<file path="config.mk">
export PLATFORM = asap7
export DESIGN_NAME = golden_retire_scoreboard
export DESIGN_NICKNAME = d
export VERILOG_FILES = /design/src/rtl/golden_sb_pkg.sv /design/src/rtl/golden_sb_fifo.sv /design/src/rtl/golden_retire_scoreboard.sv
export SDC_FILE = /design/constraint.sdc
export NUM_CORES = 1
export LEC_CHECK = 0
export ABC_CLOCK_PERIOD_IN_PS = 601
export BUFFER_PORTS_ARGS = -buffer_cell BUFx2_ASAP7_75t_R
export CORE_MARGIN = 1.5
export CORE_UTILIZATION = 50
export CORNER = TC
export CTS_CLUSTER_DIAMETER = 8
export CTS_CLUSTER_SIZE = 14
export DETAILED_ROUTE_END_ITERATION = 6
export GPL_TIMING_DRIVEN = 0
export PLACE_DENSITY = 0.71
export SYNTH_ARGS = -nofsm -noshare
export SYNTH_HDL_FRONTEND = slang
export SYNTH_SLANG_ARGS = --single-unit
</file>
<file path="constraint.sdc">
# times in ps, capacitances in fF
create_clock -name clk -period 601 [get_ports clk]
set_input_delay 90.15 -clock clk [delete_from_list [all_inputs] [get_ports clk]]
set_output_delay 90.15 -clock clk [all_outputs]
set_load 1 [all_outputs]
</file>
<file path="src/rtl/golden_sb_pkg.sv">
// rtl/golden_sb_pkg.sv - retire record, scoreboard states and field-compare helper
package golden_sb_pkg;

    localparam int PC_W   = 32;
    localparam int DATA_W = 32;
    localparam int REG_W  = 5;

    localparam int MF_PC   = 0;
    localparam int MF_RD   = 1;
    localparam int MF_DATA = 2;

    typedef struct packed {
        logic [PC_W-1:0]   pc;
        logic [REG_W-1:0]  rd;
        logic              we;
        logic [DATA_W-1:0] wdata;
    } retire_rec_t;

    typedef enum logic [1:0] {EMPTY, TRACKING, STALLED, HALTED} sb_state_e;

    // A write to x0 is architecturally no write, so it never contributes to rd/data differences.
    function automatic logic [2:0] rec_diff(input retire_rec_t g, input retire_rec_t d);
        logic       eff_g;
        logic       eff_d;
        logic [2:0] f;
        eff_g      = g.we && (g.rd != '0);
        eff_d      = d.we && (d.rd != '0);
        f          = '0;
        f[MF_PC]   = (g.pc != d.pc);
        f[MF_RD]   = (eff_g != eff_d) || (eff_g && eff_d && (g.rd != d.rd));
        f[MF_DATA] = eff_g && eff_d && (g.wdata != d.wdata);
        return f;
    endfunction

endpackage

</file>
<file path="src/rtl/golden_sb_fifo.sv">
// rtl/golden_sb_fifo.sv - synchronous FIFO of golden retire records
module golden_sb_fifo
    import golden_sb_pkg::*;
#(
    parameter int DEPTH = 8
) (
    input  logic                     clk,
    input  logic                     reset,
    input  logic                     push,
    input  retire_rec_t              push_data,
    input  logic                     pop,
    output retire_rec_t              head,
    output logic                     full,
    output logic                     empty,
    output logic [$clog2(DEPTH):0]   occupancy
);

    localparam int PTR_W = $clog2(DEPTH);
    localparam int OCC_W = PTR_W + 1;

    retire_rec_t      mem [DEPTH];
    logic [PTR_W-1:0] rd_ptr;
    logic [PTR_W-1:0] wr_ptr;

    always_ff @(posedge clk) begin
        if (push) begin
            mem[wr_ptr] <= push_data;
        end
    end

    // Pointers wrap naturally because DEPTH is a power of two.
    always_ff @(posedge clk) begin
        if (reset) begin
            rd_ptr    <= '0;
            wr_ptr    <= '0;
            occupancy <= '0;
        end else begin
            if (push) begin
                wr_ptr <= wr_ptr + PTR_W'(1);
            end
            if (pop) begin
                rd_ptr <= rd_ptr + PTR_W'(1);
            end
            occupancy <= occupancy + OCC_W'(push) - OCC_W'(pop);
        end
    end

    assign head  = mem[rd_ptr];
    assign full  = (occupancy == OCC_W'(DEPTH));
    assign empty = (occupancy == '0);

endmodule

</file>
<file path="src/rtl/golden_retire_scoreboard.sv">
// rtl/golden_retire_scoreboard.sv - in-order golden vs DUT retire scoreboard; optional GOLDEN_SB_STOP_ON_ERROR_EN
module golden_retire_scoreboard
    import golden_sb_pkg::*;
#(
    parameter int DATA_BITS      = 32,
    parameter int PC_BITS        = 32,
    parameter int REG_ADDR_BITS  = 5,
    parameter int DEPTH          = 8,
    parameter int TIMEOUT_CYCLES = 64
) (
    input  logic                       clk,
    input  logic                       reset,
    input  logic                       gold_valid,
    input  logic [PC_BITS-1:0]         gold_pc,
    input  logic [REG_ADDR_BITS-1:0]   gold_rd,
    input  logic                       gold_we,
    input  logic [DATA_BITS-1:0]       gold_wdata,
    output logic                       gold_ready,
    input  logic                       dut_valid,
    input  logic [PC_BITS-1:0]         dut_pc,
    input  logic [REG_ADDR_BITS-1:0]   dut_rd,
    input  logic                       dut_we,
    input  logic [DATA_BITS-1:0]       dut_wdata,
    output logic                       match,
    output logic                       mismatch,
    output logic [2:0]                 mismatch_field,
    output logic                       overflow,
    output logic                       underflow,
    output logic                       timeout,
    output logic                       halted,
    output logic [$clog2(DEPTH):0]     occupancy,
    output logic [31:0]                retired_count,
    output logic [15:0]                error_count
);

    localparam int OCC_W = $clog2(DEPTH) + 1;
    localparam int TMR_W = $clog2(TIMEOUT_CYCLES + 1);

    sb_state_e         state;
    sb_state_e         state_nxt;
    logic [TMR_W-1:0]  timer;
    logic [TMR_W-1:0]  timer_nxt;
    logic              timeout_evt;

    retire_rec_t       gold_rec;
    retire_rec_t       dut_rec;
    retire_rec_t       head_rec;
    retire_rec_t       ref_rec;
    logic              full;
    logic              empty;
    logic              halt;
    logic              push_en;
    logic              pop_en;
    logic              bypass;
    logic              cmp_en;
    logic              underflow_evt;
    logic              overflow_evt;
    logic [2:0]        diff;
    logic [OCC_W-1:0]  occ_nxt;

`ifdef GOLDEN_SB_STOP_ON_ERROR_EN
    assign halt = (state == HALTED);
`else
    assign halt = 1'b0;
`endif
    assign halted = halt;

    assign gold_rec = '{pc: gold_pc, rd: gold_rd, we: gold_we, wdata: gold_wdata};
    assign dut_rec  = '{pc: dut_pc, rd: dut_rd, we: dut_we, wdata: dut_wdata};

    // An empty FIFO with both strobes compares straight against the incoming record.
    assign pop_en        = dut_valid && !empty && !halt;
    assign bypass        = dut_valid && empty && gold_valid && !halt;
    assign underflow_evt = dut_valid && empty && !gold_valid && !halt;
    assign gold_ready    = !reset && !halt && (!full || pop_en);
    assign push_en       = gold_valid && gold_ready && !bypass;
    assign overflow_evt  = gold_valid && !gold_ready && !halt && !reset;
    assign cmp_en        = pop_en || bypass;
    assign ref_rec       = empty ? gold_rec : head_rec;
    assign diff          = rec_diff(ref_rec, dut_rec);
    assign occ_nxt       = occupancy + OCC_W'(push_en) - OCC_W'(pop_en);

    golden_sb_fifo #(.DEPTH(DEPTH)) u_fifo (
        .clk       (clk),
        .reset     (reset),
        .push      (push_en),
        .push_data (gold_rec),
        .pop       (pop_en),
        .head      (head_rec),
        .full      (full),
        .empty     (empty),
        .occupancy (occupancy)
    );

    always_comb begin
        state_nxt   = state;
        timer_nxt   = timer;
        timeout_evt = 1'b0;
        case (state)
            EMPTY: begin
                if (push_en) begin
                    state_nxt = TRACKING;
                    timer_nxt = '0;
                end
            end
            TRACKING, STALLED: begin
                if (occ_nxt == '0) begin
                    state_nxt = EMPTY;
                    timer_nxt = '0;
                end else if (pop_en) begin
                    state_nxt = TRACKING;
                    timer_nxt = '0;
                end else if (state == TRACKING) begin
                    if (timer == TMR_W'(TIMEOUT_CYCLES - 1)) begin
                        timeout_evt = 1'b1;
                        state_nxt   = STALLED;
                    end else begin
                        timer_nxt = timer + TMR_W'(1);
                    end
                end
            end
            default: begin
            end
        endcase
`ifdef GOLDEN_SB_STOP_ON_ERROR_EN
        if (!halt && ((cmp_en && (diff != 3'b000)) || underflow_evt || timeout_evt)) begin
            state_nxt = HALTED;
        end
`endif
    end

    always_ff @(posedge clk) begin
        if (reset) begin
            state <= EMPTY;
            timer <= '0;
        end else begin
            state <= state_nxt;
            timer <= timer_nxt;
        end
    end

    always_ff @(posedge clk) begin
        if (reset) begin
            match          <= 1'b0;
            mismatch       <= 1'b0;
            mismatch_field <= 3'b000;
            overflow       <= 1'b0;
            underflow      <= 1'b0;
            timeout        <= 1'b0;
            retired_count  <= '0;
            error_count    <= '0;
        end else begin
            match          <= cmp_en && (diff == 3'b000);
            mismatch       <= cmp_en && (diff != 3'b000);
            mismatch_field <= cmp_en ? diff : 3'b000;
            if (overflow_evt) begin
                overflow <= 1'b1;
            end
            if (underflow_evt) begin
                underflow <= 1'b1;
            end
            if (timeout_evt) begin
                timeout <= 1'b1;
            end
            if (cmp_en && (diff == 3'b000) && (retired_count != '1)) begin
                retired_count <= retired_count + 32'd1;
            end
            if (((cmp_en && (diff != 3'b000)) || underflow_evt) && (error_count != '1)) begin
                error_count <= error_count + 16'd1;
            end
        end
    end

endmodule

</file>
==> After elaboration in Yosys (flattened, before gate mapping) <==
Memory sizes are Yosys's and may differ from the RTL's. A register that Yosys moved wholly into a read port is not among the register bits.
Cells that the tools add are included.
{ "word_totals": {"ff_bits": 75, "n_memories": 1, "out_inout_bits": 62, "ramBits": 560} }
{ "classes": {"muxes": 22, "n_bitwise": 1, "n_eq_ne": 14, "n_addsub": 7, "reduce_logical": 40} }
{ "memory_table": {"columns": ["memory", "words", "width", "read_ports", "rd_ports_with_merged_regs", "write_ports", "line_no", "source"], "rows": [
  ["u_fifo.mem", 8, 70, 1, 1, 1, "golden_sb_fifo.sv:21", "retire_rec_t mem [DEPTH];"]
]} }
{ "ops": {"columns": ["cell", "n"], "rows": [
  ["$mux 70", 1],
  ["$ne 32x32->1", 2],
  ["$mux 7", 5],
  ["$add 32x1->32 const B", 1],
  ["$ne 32x32->1 const B", 1],
  ["$logic_and 1x1->1", 18],
  ["$add 16x1->16 const B", 1],
  ["$ne 16x16->1 const B", 1],
  ["$pmux 7 s2", 1],
  ["$ne 4x4->1 const B", 3],
  ["$mux 2", 5],
  ["$reduce_bool 5->1", 2],
  ["$logic_not 4->1", 2],
  ["$reduce_and 4->1", 2],
  ["$add 7x1->7 const B", 1],
  ["$eq 7x6->1 const B", 1],
  ["$mux 1", 7],
  ["$add 3x1->3 const B", 2],
  ["$logic_not 1->1", 6],
  ["$mux 3", 2],
  ["$ne 5x5->1", 1],
  ["$add 4x1->4", 1],
  ["$eq 4x4->1 const B", 1],
  ["$logic_or 1x1->1", 4],
  ["other kinds (12)", 13]
]} }

==> Depth between registers and ports, before layout <==
Gate-level depths: netlist of run 1.
{ "logic_depth": {"depth_word": 12, "ltp_mapped": 16} }

==> Cells and area by module <==
From an unflattened synthesis of run 1, not the netlist that was laid out.
{ "unflattened": {"hier_cells": 3646, "area_unflattened_um2": 458.585} }
{ "by_module_without_submodules": {"columns": ["mod", "instances", "cells_per_inst", "area_each_um2"], "rows": [
  ["golden_sb_fifo", 1, 2980, 381.121],
  ["golden_retire_scoreboard", 1, 666, 77.464]
]} }

==> Worst setup path before layout of run 1 <==
OpenSTA, ideal clock, no wires.
{ "synth_timing": {"path_kind": "register to register", "start": "reg u_fifo.occupancy[2]", "end": "reg timer[0]", "stages_incl_launch_ff": 16, "arrival_ps": 531.5, "synth_period_minus_slack_ps": 551.1, "setup_slack_ps": 49.9, "cell_sequence": "DFFHQNx1 > AND3x1 > BUFx2 > AND2x2 > BUFx2 > BUFx2 > OR3x1 > AO21x1 > FAx1 > XNOR2x2 > XNOR2x2 > AND4x1 > AO21x1 > AO22x1 > AND4x1 > AO21x1"} }
{ "synth_via": {"elab_chain_cells": 12, "word_cells_on_any_way": 22, "classes_between": "add/sub: 2; eq/ne: 4; mux: 3; reduce/logical: 13"} }
{ "synth_lines": {"columns": ["element", "line_no", "source"], "rows": [
  ["start, declared", "golden_sb_fifo.sv:15", "output logic [$clog2(DEPTH):0] occupancy"],
  ["start signal, assigned", "golden_sb_fifo.sv:44", "occupancy <= occupancy + OCC_W'(push) - OCC_W'(pop);"],
  ["$logic_not 4->1", "golden_sb_fifo.sv:50", "assign empty = (occupancy == '0);"],
  ["$logic_not 1->1", "golden_retire_scoreboard.sv:72", "assign pop_en = dut_valid && !empty && !halt;"],
  ["$logic_and 1x1->1", "golden_retire_scoreboard.sv:72", null],
  ["$logic_or 1x1->1", "golden_retire_scoreboard.sv:75", "assign gold_ready = !reset && !halt && (!full || pop_en);"],
  ["$logic_and 1x1->1", "golden_retire_scoreboard.sv:75", null],
  ["$logic_and 1x1->1 (2 in series)", "golden_retire_scoreboard.sv:76", "assign push_en = gold_valid && gold_ready && !bypass;"],
  ["$add 4x1->4", "golden_retire_scoreboard.sv:81", "assign occ_nxt = occupancy + OCC_W'(push_en) - OCC_W'(pop_en);"],
  ["$sub 4x1->4", "golden_retire_scoreboard.sv:81", null],
  ["$logic_not 4->1", "golden_retire_scoreboard.sv:107", "if (occ_nxt == '0) begin"],
  ["$ne 4x4->1 (no line) or $mux 7 (tied branches)", null, null],
  ["$reduce_and 4->1 (no line) or $pmux 7 s2 (tied branches)", null, null],
  ["end signal, assigned", "golden_retire_scoreboard.sv:138", "timer <= timer_nxt;"],
  ["end, declared", "golden_retire_scoreboard.sv:41", "logic [TMR_W-1:0] timer;"]
]} }
Parallel ways exist; a longest one is shown, timed or not.
A chain may end at the register's enable or synchronous reset.

==> results.sh, run 1 <==
export IMPL_clock_fmax_mhz=1660
export IMPL_fin_ws_ps=-0.236
export IMPL_grtUsageTotal_pct=14.7
export IMPL_finalSetupViolCount=1
export IMPL_finalNetCount=3904
export IMPL_power_density_nw_per_um2=9270
export IMPL_dp_hpwl_mm=9.45
export IMPL_worst_setup_path_start_kind="register"
export IMPL_yosysTopAreaCellShare_pct=41.1
export IMPL_grt_max_degree=17
export IMPL_ys_types=39
export IMPL_root_buffer="BUFx8"
export IMPL_gp_congestion=0.626
export IMPL_timing_hold_violations_final=0
export IMPL_drc_errors=0
export IMPL_wl_mm=14.1
export IMPL_period_share_pct=100
export IMPL_clk_pin_slew_worst_paths_ps=14
export IMPL_min_path_type="input pin to register"
export IMPL_m4_length_mm=2.22
export IMPL_critical_path_required_ps=689
export IMPL_route_m3_wl_mm=6.35
export IMPL_pre_cts_ws_ps=-28.2
export IMPL_synth_nets=3712
export IMPL_synth_warning_count=1
export IMPL_synth_seq_cells=638
export IMPL_ff2ff_setup_slack_ps=-0.2
export IMPL_start_util_pct=50.3
export IMPL_die_height_um=33.1
export IMPL_synthesis_instances=3567
export IMPL_tightest_slew_ps=89.4
export IMPL_synth_top_cell_by_area="DFFHQNx1"
export IMPL_min_delay_start="gold_wdata[19]"
export IMPL_clockBufferDepth=3
export IMPL_vias=35000
export IMPL_grt_overflow=0
export IMPL_max_slew_margin_pct=72.1
export IMPL_layout_drive_gt1_share_pct=23.4
export IMPL_coreArea_sq_um=901
export IMPL_area_delta_synth_final_pct=8.61
export IMPL_cts_buffers=53
export IMPL_drv_cap=0
export IMPL_instances_no_fill=4045
export IMPL_ys_flop_type="DFFHQNx1"
export IMPL_path_class="register to register"
export IMPL_ctsHoldBuffers=0
export IMPL_htree_levels=2
export IMPL_rows=111
export IMPL_ys_seq_area_share_pct=41.1
export IMPL_dp_cells=3982
export IMPL_first_global_vias=29000
export IMPL_diodes=0
export IMPL_cp_max_fo=10
export IMPL_portBuffers=137
export IMPL_die_area_sq_um=1100
export IMPL_syn_area_sq_um=453
export IMPL_drt_first_iter_violations=1060
export IMPL_insertion_delay_ps=107
export IMPL_status="complete, but fails checks"
export IMPL_wl_m2_mm=4.87
export IMPL_synth_area_leaders="DFFHQNx1 (41%), AO21x1 (11%), NOR2x1 (11%)"
export IMPL_ir_drop_uv=4080
export IMPL_arrival_ps=689
export IMPL_final_max_slew_violation_count=0
export IMPL_clock_skew_ps=13.0
export IMPL_avgSynthCellArea_sq_um=0.127
export IMPL_cts_tree="done"
export IMPL_violations="negative setup slack"
export IMPL_ioPinCount=206
export IMPL_async_flop_share_pct=0
export IMPL_avgViaCountPerCell=8.66
export IMPL_clock_sinks=638
export IMPL_min_period_ps=601
export IMPL_routedWlPerCell_um=3.48
export IMPL_fillCellCount=4799
export IMPL_grt_pass1_wl_mm=19.4
export IMPL_dieWidth_um=33.1
export IMPL_p_leak_nw=446
export IMPL_cp_end_kind="register"
export IMPL_antenna_left=0
export IMPL_first_pass_iters=4
synthesized netlist by cell type (all sizes together) (3+ instances only):
cell type	n
OR4	37
OAI22	4
AO221	19
OA21	34
OA31	18
NOR3	7
BUF	316
OR3	90
AOI211	8
XOR2	41
OR2	17
AND4	11
DFFHQN	638
AND5	3
XNOR2	25
AO21	593
AO22	25
AND2	25
OR5	15
OA211	90
INV	210
AND3	56
NAND2	508
AOI21	15
OAI21	67
NOR2	583
AO33	102
per-layer routing:
layer | global-route usage, % | vias to the layer above | share of wire, %
M1 | - | 12300 | -
M2 | 34.1 | 19200 | 35
M3 | 28.3 | 3065 | 45
M4 | 5.72 | 401 | 16
M5 | 3.96 | 16 | 4.4
M6 | 0 | 4 | 0.050
M7 | 0 | - | 0.028
path summary, 6_finish.rpt:
check             cells after the start                end
setup / recovery                     14   retired_count[7]
hold / removal                        2  u_fifo.mem[2][19]
setup reg to reg                     14   retired_count[7]
hold reg to reg                       1            timeout
power by group:
part	leakage, nW	internal [W]	switching, W
registers	139	0.00173	0.000208
clock network	28.5	0.000626	0.000487
logic	279	0.000766	0.000742
cell type report:
cell class,instances,area [sq um],area share (%)
multi-input cells,2402,235,47.7
flip-flops and latches,638,186,37.8
clock inverters,4,0.525,0.107
plain buffers,315,25.4,5.17
repair buffers,138,10.1,2.05
inverters,210,9.23,1.88
clock buffers,59,17.7,3.59
well taps,278,8.11,1.65
tie cells,1,0.0437,0.00889
logic make-up (layout without fill, tap and decap cells):
group | count (synthesis) | in the layout | synth area share (%)
XOR/XNOR | 66 | 66 | 2.34
adder cells (fa/ha/maj) | 1 | 1 | 0.0451
AND/OR/NAND/NOR | 1354 | 1354 | 26.6
other | 1 | 1 | 0.00966
AO/OA/AOI/OAI | 981 | 981 | 22.8
flip-flops | 638 | 638 | 41.1
buffers and inverters | 526 | 726 | 7.16
critical path, cell delays in order (launching register included):
cell and delay (ps):
DFFHQNx1 57, BUFx2 37, AND2x2 41, BUFx2 48, OA211x2 51, OR4x1 42, XOR2x2 29, OA31x2 26
OR5x1 63, OA21x2 43, OR3x2 41, BUFx6f 24, BUFx6f 26, OAI21x1 14, AND3x1 26
sequential cells by signal, summed over array words and instances (netlist names), named ones only:
register	cells
u_fifo.occupancy	4
timer	7
overflow	1
retired_count	32
state	2
mismatch	1
mismatch_field	3
u_fifo.rd_ptr	3
timeout	1
match	1
underflow	1
error_count	16
u_fifo.mem	560
u_fifo.wr_ptr	3
metrics by stage:
stage / power, W / util, % / setup TNS (ps) / hold WS, ps / instance area (sq um)
final: 0.00456 / 54.6 / -0.236 / 21.1 / 492
after global placement: 0.00342 / 52.3 / -639 / 58.0 / 471
after CTS: 0.00451 / 54.4 / -0.476 / 15.9 / 490
after floorplan: 0.00317 / - / 0 / 52.0 / 453
after detailed placement: 0.00343 / 52.3 / -676 / 58.3 / 471
after global routing: 0.00464 / 54.6 / -8.45 / 15.8 / 492
what timing repair did:
action	CTS	global route
resized for setup	51	72
setup buffers	0	1
setup endpoints to repair	47	39
pin swaps	0	3
cell usage in the layout (no fill, tap or decap), types with 4 or more instances in the layout:
cell / count
AND3x1: 56
BUFx6f: 8
OAI21x1: 67
AO22x1: 24
AO221x1: 19
XOR2x2: 41
OR4x1: 37
XNOR2x2: 25
NOR2x1: 581
NAND2x1: 507
AND2x2: 22
DFFHQNx1: 638
BUFx4f: 34
AO21x1: 593
INVx1: 208
BUFx2: 379
OR3x1: 87
OA31x2: 18
AND4x1: 11
AOI211x1: 8
BUFx8: 5
OA21x2: 34
AO33x2: 102
BUFx16f: 50
NOR3x1: 7
OR5x1: 15
OAI22x1: 4
OR2x2: 17
OA211x2: 90
BUFx3: 35
AOI21x1: 15
Power figures use the tool's default switching activity.
==> run 2: changes to the inputs <==
ABC_AREA = 1   (was default)
PLACE_DENSITY = 0.7   (was 0.71)
==> run 2 against run 1 <==
The flow now finishes without violations. Fmax up 3.8%. Register-to-register slack better by 22 ps. Critical endpoint is now error_count[4]. Global-route usage up 0.63 points. Setup slack better by 22 ps. Count of clock-buffer cells in the layout up 4. Die area up 8.3%. Critical path depth up 3. Highest routed layer unchanged. Worst hold slack worse by 4.8 ps.
==> results.sh, run 2 <==
export IMPL_status="finished, final reports clean"
export IMPL_synth_nets=4020
export IMPL_clockBufferDepth=3
export IMPL_async_flop_share_pct=0
export IMPL_finalSetupViolCount=0
export IMPL_synth_top_cells_by_count="NOR2x1 (710), AO21x1 (654), DFFHQNx1 (638)"
export IMPL_yosysTopAreaCellShare_pct=37.6
export IMPL_ys_types=39
export IMPL_min_period_ps=579
export IMPL_ys_flop_type="DFFHQNx1"
export IMPL_coreArea_sq_um=984
export IMPL_dp_hpwl_mm=10.8
export IMPL_grtUsageTotal_pct=15.4
export IMPL_avgSynthCellArea_sq_um=0.128
export IMPL_synth_seq_cells=638
export IMPL_gp_congestion=0.639
export IMPL_drv_cap=0
export IMPL_ioPinCount=206
export IMPL_final_cell_mix="NOR2x1 (710), AO21x1 (654), DFFHQNx1 (638)"
export IMPL_min_delay_start="gold_pc[18]"
export IMPL_root_buffer="BUFx8"
export IMPL_finalNetCount=4210
export IMPL_ff_latch_area_sq_um=186
export IMPL_cts_tree="done"
export IMPL_min_path_type="input pin to register"
export IMPL_largest_register="u_fifo.mem"
export IMPL_hold_ws_ps=16.2
export IMPL_largest_reg_flops=560
export IMPL_cts_buffers=54
export IMPL_cts_setup_buffers=0
export IMPL_syn_area_sq_um=495
export IMPL_critical_path_required_ps=691
export IMPL_clock_fmax_mhz=1730
export IMPL_rsz0062_at_grt="false"
export IMPL_reg2reg_depth=17
export IMPL_yosys_cell_count_top_type="NOR2x1"
export IMPL_fin_util_pct=54.1
export IMPL_first_pass_iters=4
export IMPL_max_slew_margin_pct=60.2
export IMPL_drt_first_iter_violations=680
export IMPL_cp_max_fo=10
export IMPL_layout_drive_gt1_share_pct=21.3
export IMPL_clock_sinks=638
export IMPL_routedWlPerCell_um=3.61
export IMPL_fillCellCount=5268
export IMPL_ctsHoldBuffers=0
export IMPL_avgViaCountPerCell=8.44
export IMPL_synthesis_instances=3875
export IMPL_rows=116
export IMPL_place_area_sq_um=513
export IMPL_clock_skew_ps=11.9
export IMPL_worst_setup_path_start_kind="register"
export IMPL_path_class="register to register"
export IMPL_power_density_nw_per_um2=10400
export IMPL_r2r_start="u_fifo.occupancy[0]"
export IMPL_ir_drop_uv=3910
export IMPL_min_path_cells=2
export IMPL_portBuffers=134
export IMPL_synth_warning_count=1
export IMPL_grt_pass1_wl_mm=21.3
export IMPL_r2r_end="error_count[4]"
export IMPL_start_util_pct=50.2
export IMPL_grt_max_degree=15
export IMPL_tns_ps=0
export IMPL_final_max_slew_violation_count=0
export IMPL_layout_commonest_cell="NOR2x1"
export IMPL_reg_largest_list="u_fifo.mem x560, retired_count x32, error_count x16"
export IMPL_area_delta_synth_final_pct=7.60
export IMPL_synth_area_leaders="DFFHQNx1 (38%), NOR2x1 (13%), AOI21x1 (12%)"
export IMPL_htree_levels=2
export IMPL_timing_hold_violations_final=0
export IMPL_dieWidth_um=34.5
export IMPL_drc_errors=0
export IMPL_cts_resized_gates=0
export IMPL_slowest_delay_ps=71
export IMPL_multiInputGateArea_sq_um=273
export IMPL_first_global_vias=30600
export IMPL_ys_seq_area_share_pct=37.6
export IMPL_die_height_um=34.5
export IMPL_ff2ff_setup_slack_ps=22
export IMPL_die_area_sq_um=1190
export IMPL_synth_top_cell_by_area="DFFHQNx1"
export IMPL_final_cell_area_sq_um=532
export IMPL_diodes=0
export IMPL_crit_chain="NAND2x2, NOR2x2, BUFx6f, BUFx4f, AND2x2, AOI21x1, XNOR2x2, NOR2x1, NAND2x1, NOR2x1, NAND2x1, OAI21x1, AOI21x1, OAI21x1, BUFx6f, NAND2x1, AOI21x1"
export IMPL_period_share_pct=96.4
export IMPL_antenna_left=0
export IMPL_arrival_ps=669
export IMPL_grt_overflow=0
export IMPL_insertion_delay_ps=111
export IMPL_p_leak_nw=474
export IMPL_clk_pin_slew_worst_paths_ps=15
export IMPL_vias=36800
export IMPL_wl_mm=15.7
export IMPL_tightest_slew_ps=127
export IMPL_min_to="u_fifo.mem[7][56]"
export IMPL_slowest_stage="DFFHQNx1"
export IMPL_cp_end_kind="register"
-- run 2: cell types whose count changed after synthesis, moves of 61 or more --
cell and change:
AOI21x1 +512, NAND2x1 -252, AND2x2 +133, NOR2x1 +127, OAI21x1 +111, AO33x2 -102, OA211x2 -90, OR3x1 -82
BUFx2 -67, AO21x1 +61
-- run 2: final cells by class --
class                      instances  area share [%]
buffer                           339            5.27
clock buffer                      63            3.54
clock inverter                     5          0.0932
inverter                         175            1.46
multi-input combinational       2722            51.2
sequential                       638            35.0
tap                              291            1.59
tie                                1         0.00822
timing repair buffer             134            1.84
-- run 2: logic make-up (layout without fill, tap and decap cells) --
| group | Yosys count | after routing | share of synthesized area (%) |
|---|---|---|---|
| and+or+nand+nor | 1205 | 1205 | 22.0 |
| xor gates and xnor gates | 139 | 139 | 4.51 |
| adders and majority gates | 1 | 1 | 0.0413 |
| AOI/OAI and AO/OA | 1377 | 1377 | 28.6 |
| buffers and inverters | 514 | 716 | 7.25 |
| other | 1 | 1 | 0.00884 |
| DFF | 638 | 638 | 37.6 |
-- run 2: layer usage --
metal	up-vias	wire [um]	share of wire (%)	global-route usage, %
M6	4	75	0.48	0.545
M5	32	596	3.8	3.84
M2	20400	5340	34	34.3
M4	399	2430	15	6.14
M7	-	44	0.28	0.374
M3	3101	7260	46	30.2
M1	13000	-	-	-
-- run 2: how the worst max path moves through the flow --
stage,slack (ps),start,cells after the start,to
final,22,u_fifo.occupancy[0],17,error_count[4]
after global routing,13,u_fifo.occupancy[0],17,timer[3]
after detailed placement,35,u_fifo.occupancy[1],17,error_count[10]
after CTS,34,u_fifo.occupancy[1],17,error_count[4]
after floorplan,124,u_fifo.occupancy[0],17,timer[0]
after global placement,38,u_fifo.occupancy[1],17,error_count[6]
-- run 2: worst max-delay path: cells and delay by family (launching register included) --
kind / cells / cell delay [ps]
AND/OR/NAND/NOR: 8 / 166
AO/OA/AOI/OAI: 5 / 153
buffers and inverters: 3 / 106
flip-flops: 1 / 71
XOR/XNOR: 1 / 45
-- run 2: through the flow --
stage / total power [W] / instances / worst slack (ps)
finish: 0.00553 / 4368 / 21.8
global route: 0.00564 / 4368 / 12.5
CTS: 0.00549 / 4368 / 34.3
detailed placement: 0.00436 / 4300 / 35.3
global placement: 0.00435 / 4300 / 38.0
floorplan: 0.00391 / 3875 / 124
-- run 2: power breakdown --
part,total [W],switching (W),internal [W]
Combinational,0.00248,0.00144,0.00105
Sequential,0.00188,0.000192,0.00169
Clock,0.00116,0.000495,0.000666
==> run 3: changes to the inputs <==
CORE_UTILIZATION = 62   (was 50)
PLACE_DENSITY = 0.84   (was 0.7)
==> run 3 against run 2 <==
Setup slack improved by 8.7 ps. Largest power group unchanged. Highest routed layer unchanged. Clock skew increased by 2.3 ps. Cell count shrank 0.82%. Sequential power barely moved.
==> results.sh, run 3 (synthesized netlist as in run 2, its figures left out) <==
export IMPL_p_clk_share_pct=19.8
export IMPL_min_delay_start="gold_wdata[25]"
export IMPL_p_switching_w=0.00210
export IMPL_worst_setup_path_start_kind="register"
export IMPL_clockBufferDepth=3
export IMPL_die_height_um=31.2
export IMPL_cts_resized_gates=0
export IMPL_path_class="register to register"
export IMPL_m3_usage_pct=35.2
export IMPL_portBuffers=134
export IMPL_final_max_slew_violation_count=0
export IMPL_ff2ff_setup_slack_ps=31
export IMPL_power_internal_w=0.00333
export IMPL_drt_first_iter_violations=794
export IMPL_period_share_pct=94.9
export IMPL_wl_m2_mm=4.37
export IMPL_slowest_stage="DFFHQNx1"
export IMPL_tightest_slew_ps=121
export IMPL_cp_end_kind="register"
export IMPL_grt_max_degree=15
export IMPL_first_global_vias=31200
export IMPL_ctsHoldBuffers=0
export IMPL_layout_commonest_cell="NOR2x1"
export IMPL_drv_cap=0
export IMPL_max_slew_margin_pct=62.2
export IMPL_antenna_left=0
export IMPL_power_frac_seq_pct=34.7
export IMPL_use_m4_pct=8.55
export IMPL_avgViaCountPerCell=8.44
export IMPL_first_pass_iters=5
export IMPL_crit_family="simple AND/OR/NAND/NOR gates"
export IMPL_rows=104
export IMPL_busiest_layer="M2"
export IMPL_m4_length_mm=2.82
export IMPL_tns_ps=0
export IMPL_final_cell_area_sq_um=529
export IMPL_coreArea_sq_um=792
export IMPL_die_area_sq_um=976
export IMPL_clock_skew_ps=14.1
export IMPL_r2r_start="u_fifo.occupancy[0]"
export IMPL_cts_buffers=52
export IMPL_gp_congestion=0.675
export IMPL_reg_largest_list="u_fifo.mem x560, retired_count x32, error_count x16"
export IMPL_min_path_cells=2
export IMPL_dieWidth_um=31.2
export IMPL_grtUsageTotal_pct=17.7
export IMPL_status="finished, final reports clean"
export IMPL_area_delta_synth_final_pct=7.02
export IMPL_cts_setup_buffers=0
export IMPL_largest_register="u_fifo.mem"
export IMPL_cp_max_fo=10
export IMPL_vias=36600
export IMPL_clock_sinks=638
export IMPL_layout_drive_gt1_share_pct=21.2
export IMPL_diodes=0
export IMPL_final_cell_mix="NOR2x1 (710), AO21x1 (654), DFFHQNx1 (638)"
export IMPL_routedWlPerCell_um=3.41
export IMPL_r2r_end="retired_count[8]"
export IMPL_wl_mm=14.8
export IMPL_finalSetupViolCount=0
export IMPL_route_m3_wl_mm=6.85
export IMPL_grt_pass1_wl_mm=20.4
export IMPL_power_density_nw_per_um2=10300
export IMPL_cts_tree="done"
export IMPL_min_period_ps=570
export IMPL_dp_hpwl_mm=10.3
export IMPL_ir_drop_uv=4590
export IMPL_grt_overflow=0
export IMPL_largest_reg_flops=560
export IMPL_min_path_type="input pin to register"
export IMPL_critical_path_required_ps=686
export IMPL_clock_fmax_mhz=1750
export IMPL_htree_levels=2
export IMPL_path_buf_inv=3
export IMPL_root_buffer="BUFx8"
export IMPL_rsz0062_at_grt="false"
export IMPL_insertion_delay_ps=109
export IMPL_finalNetCount=4208
export IMPL_m2_usage_pct=37.8
export IMPL_ioPinCount=206
export IMPL_crit_chain="NAND2x2, NOR2x2, BUFx6f, BUFx4f, AND2x2, AOI21x1, XNOR2x2, NOR2x1, NAND2x1, NOR2x1, NAND2x1, OAI21x1, NAND3x1, BUFx6f, OAI21x1, AOI21x1"
export IMPL_p_leak_nw=471
export IMPL_start_util_pct=62.5
export IMPL_switching_share_pct=38.6
export IMPL_place_area_sq_um=512
export IMPL_clk_pin_slew_worst_paths_ps=15
export IMPL_comb_power_share_pct=45.5
export IMPL_slowest_delay_ps=70
export IMPL_timing_hold_violations_final=0
export IMPL_arrival_ps=656
export IMPL_reg2reg_depth=16
export IMPL_min_to="u_fifo.mem[4][25]"
export IMPL_drc_errors=0
==> run 3: stage by stage <==
stage               instances  util [%]  total power (W)  hold WS (ps)  worst slack [ps]
floorplan                3875         -          0.00391          51.4               124
global placement         4270      64.7          0.00432          52.6              51.7
detailed placement       4270      64.7          0.00434          53.2              48.0
CTS                      4332      66.9          0.00537          13.0              46.4
global route             4332      66.9          0.00553          15.2              20.6
finish                   4332      66.9          0.00543          17.3              30.5
==> run 3: worst max-delay path by stage <==
stage                              from                 to  cells past startpoint
finish              u_fifo.occupancy[0]   retired_count[8]                     16
global placement    u_fifo.occupancy[1]  retired_count[10]                     16
global route        u_fifo.occupancy[1]           state[1]                     17
CTS                 u_fifo.occupancy[0]  retired_count[14]                     16
floorplan           u_fifo.occupancy[0]           timer[0]                     17
detailed placement  u_fifo.occupancy[1]  retired_count[10]                     16
==> run 3: worst register-to-register path, stage delays in order (launching register included) <==
cell	delay [ps]
DFFHQNx1	70
NAND2x2	27
NOR2x2	27
BUFx6f	35
BUFx4f	37
AND2x2	32
AOI21x1	32
XNOR2x2	39
NOR2x1	11
NAND2x1	15
NOR2x1	20
NAND2x1	31
OAI21x1	38
NAND3x1	66
BUFx6f	41
OAI21x1	16
AOI21x1	15
==> run 3: power groups by stage <==
| stage | logic [W] | clock network [W] | registers, W |
|---|---|---|---|
| 6_report | 0.00247 | 0.00107 | 0.00188 |
| 5_1_grt | 0.00254 | 0.00110 | 0.00189 |
| 4_1_cts | 0.00243 | 0.00106 | 0.00188 |
| 3_5_place_dp | 0.00243 | 0 | 0.00192 |
| 3_3_place_gp | 0.00240 | 0 | 0.00191 |
| 2_1_floorplan | 0.00201 | 0 | 0.00190 |
==> run 3: layer usage <==
metal	vias up	share of wire [%]
M7	-	0.047
M6	6	0.24
M5	18	4.7
M4	454	19
M3	3416	46
M2	19700	30
M1	13000	-
==> run 3: area by class of cell <==
class                      count  area (sq um)
inverter                     175          7.79
tap                          261          7.61
tie                            1        0.0437
fill                        4203           262
clock inverter                 4         0.481
buffer                       339          28.1
sequential                   638           186
timing repair buffer         134          9.77
clock buffer                  58          16.9
multi-input combinational   2722           273
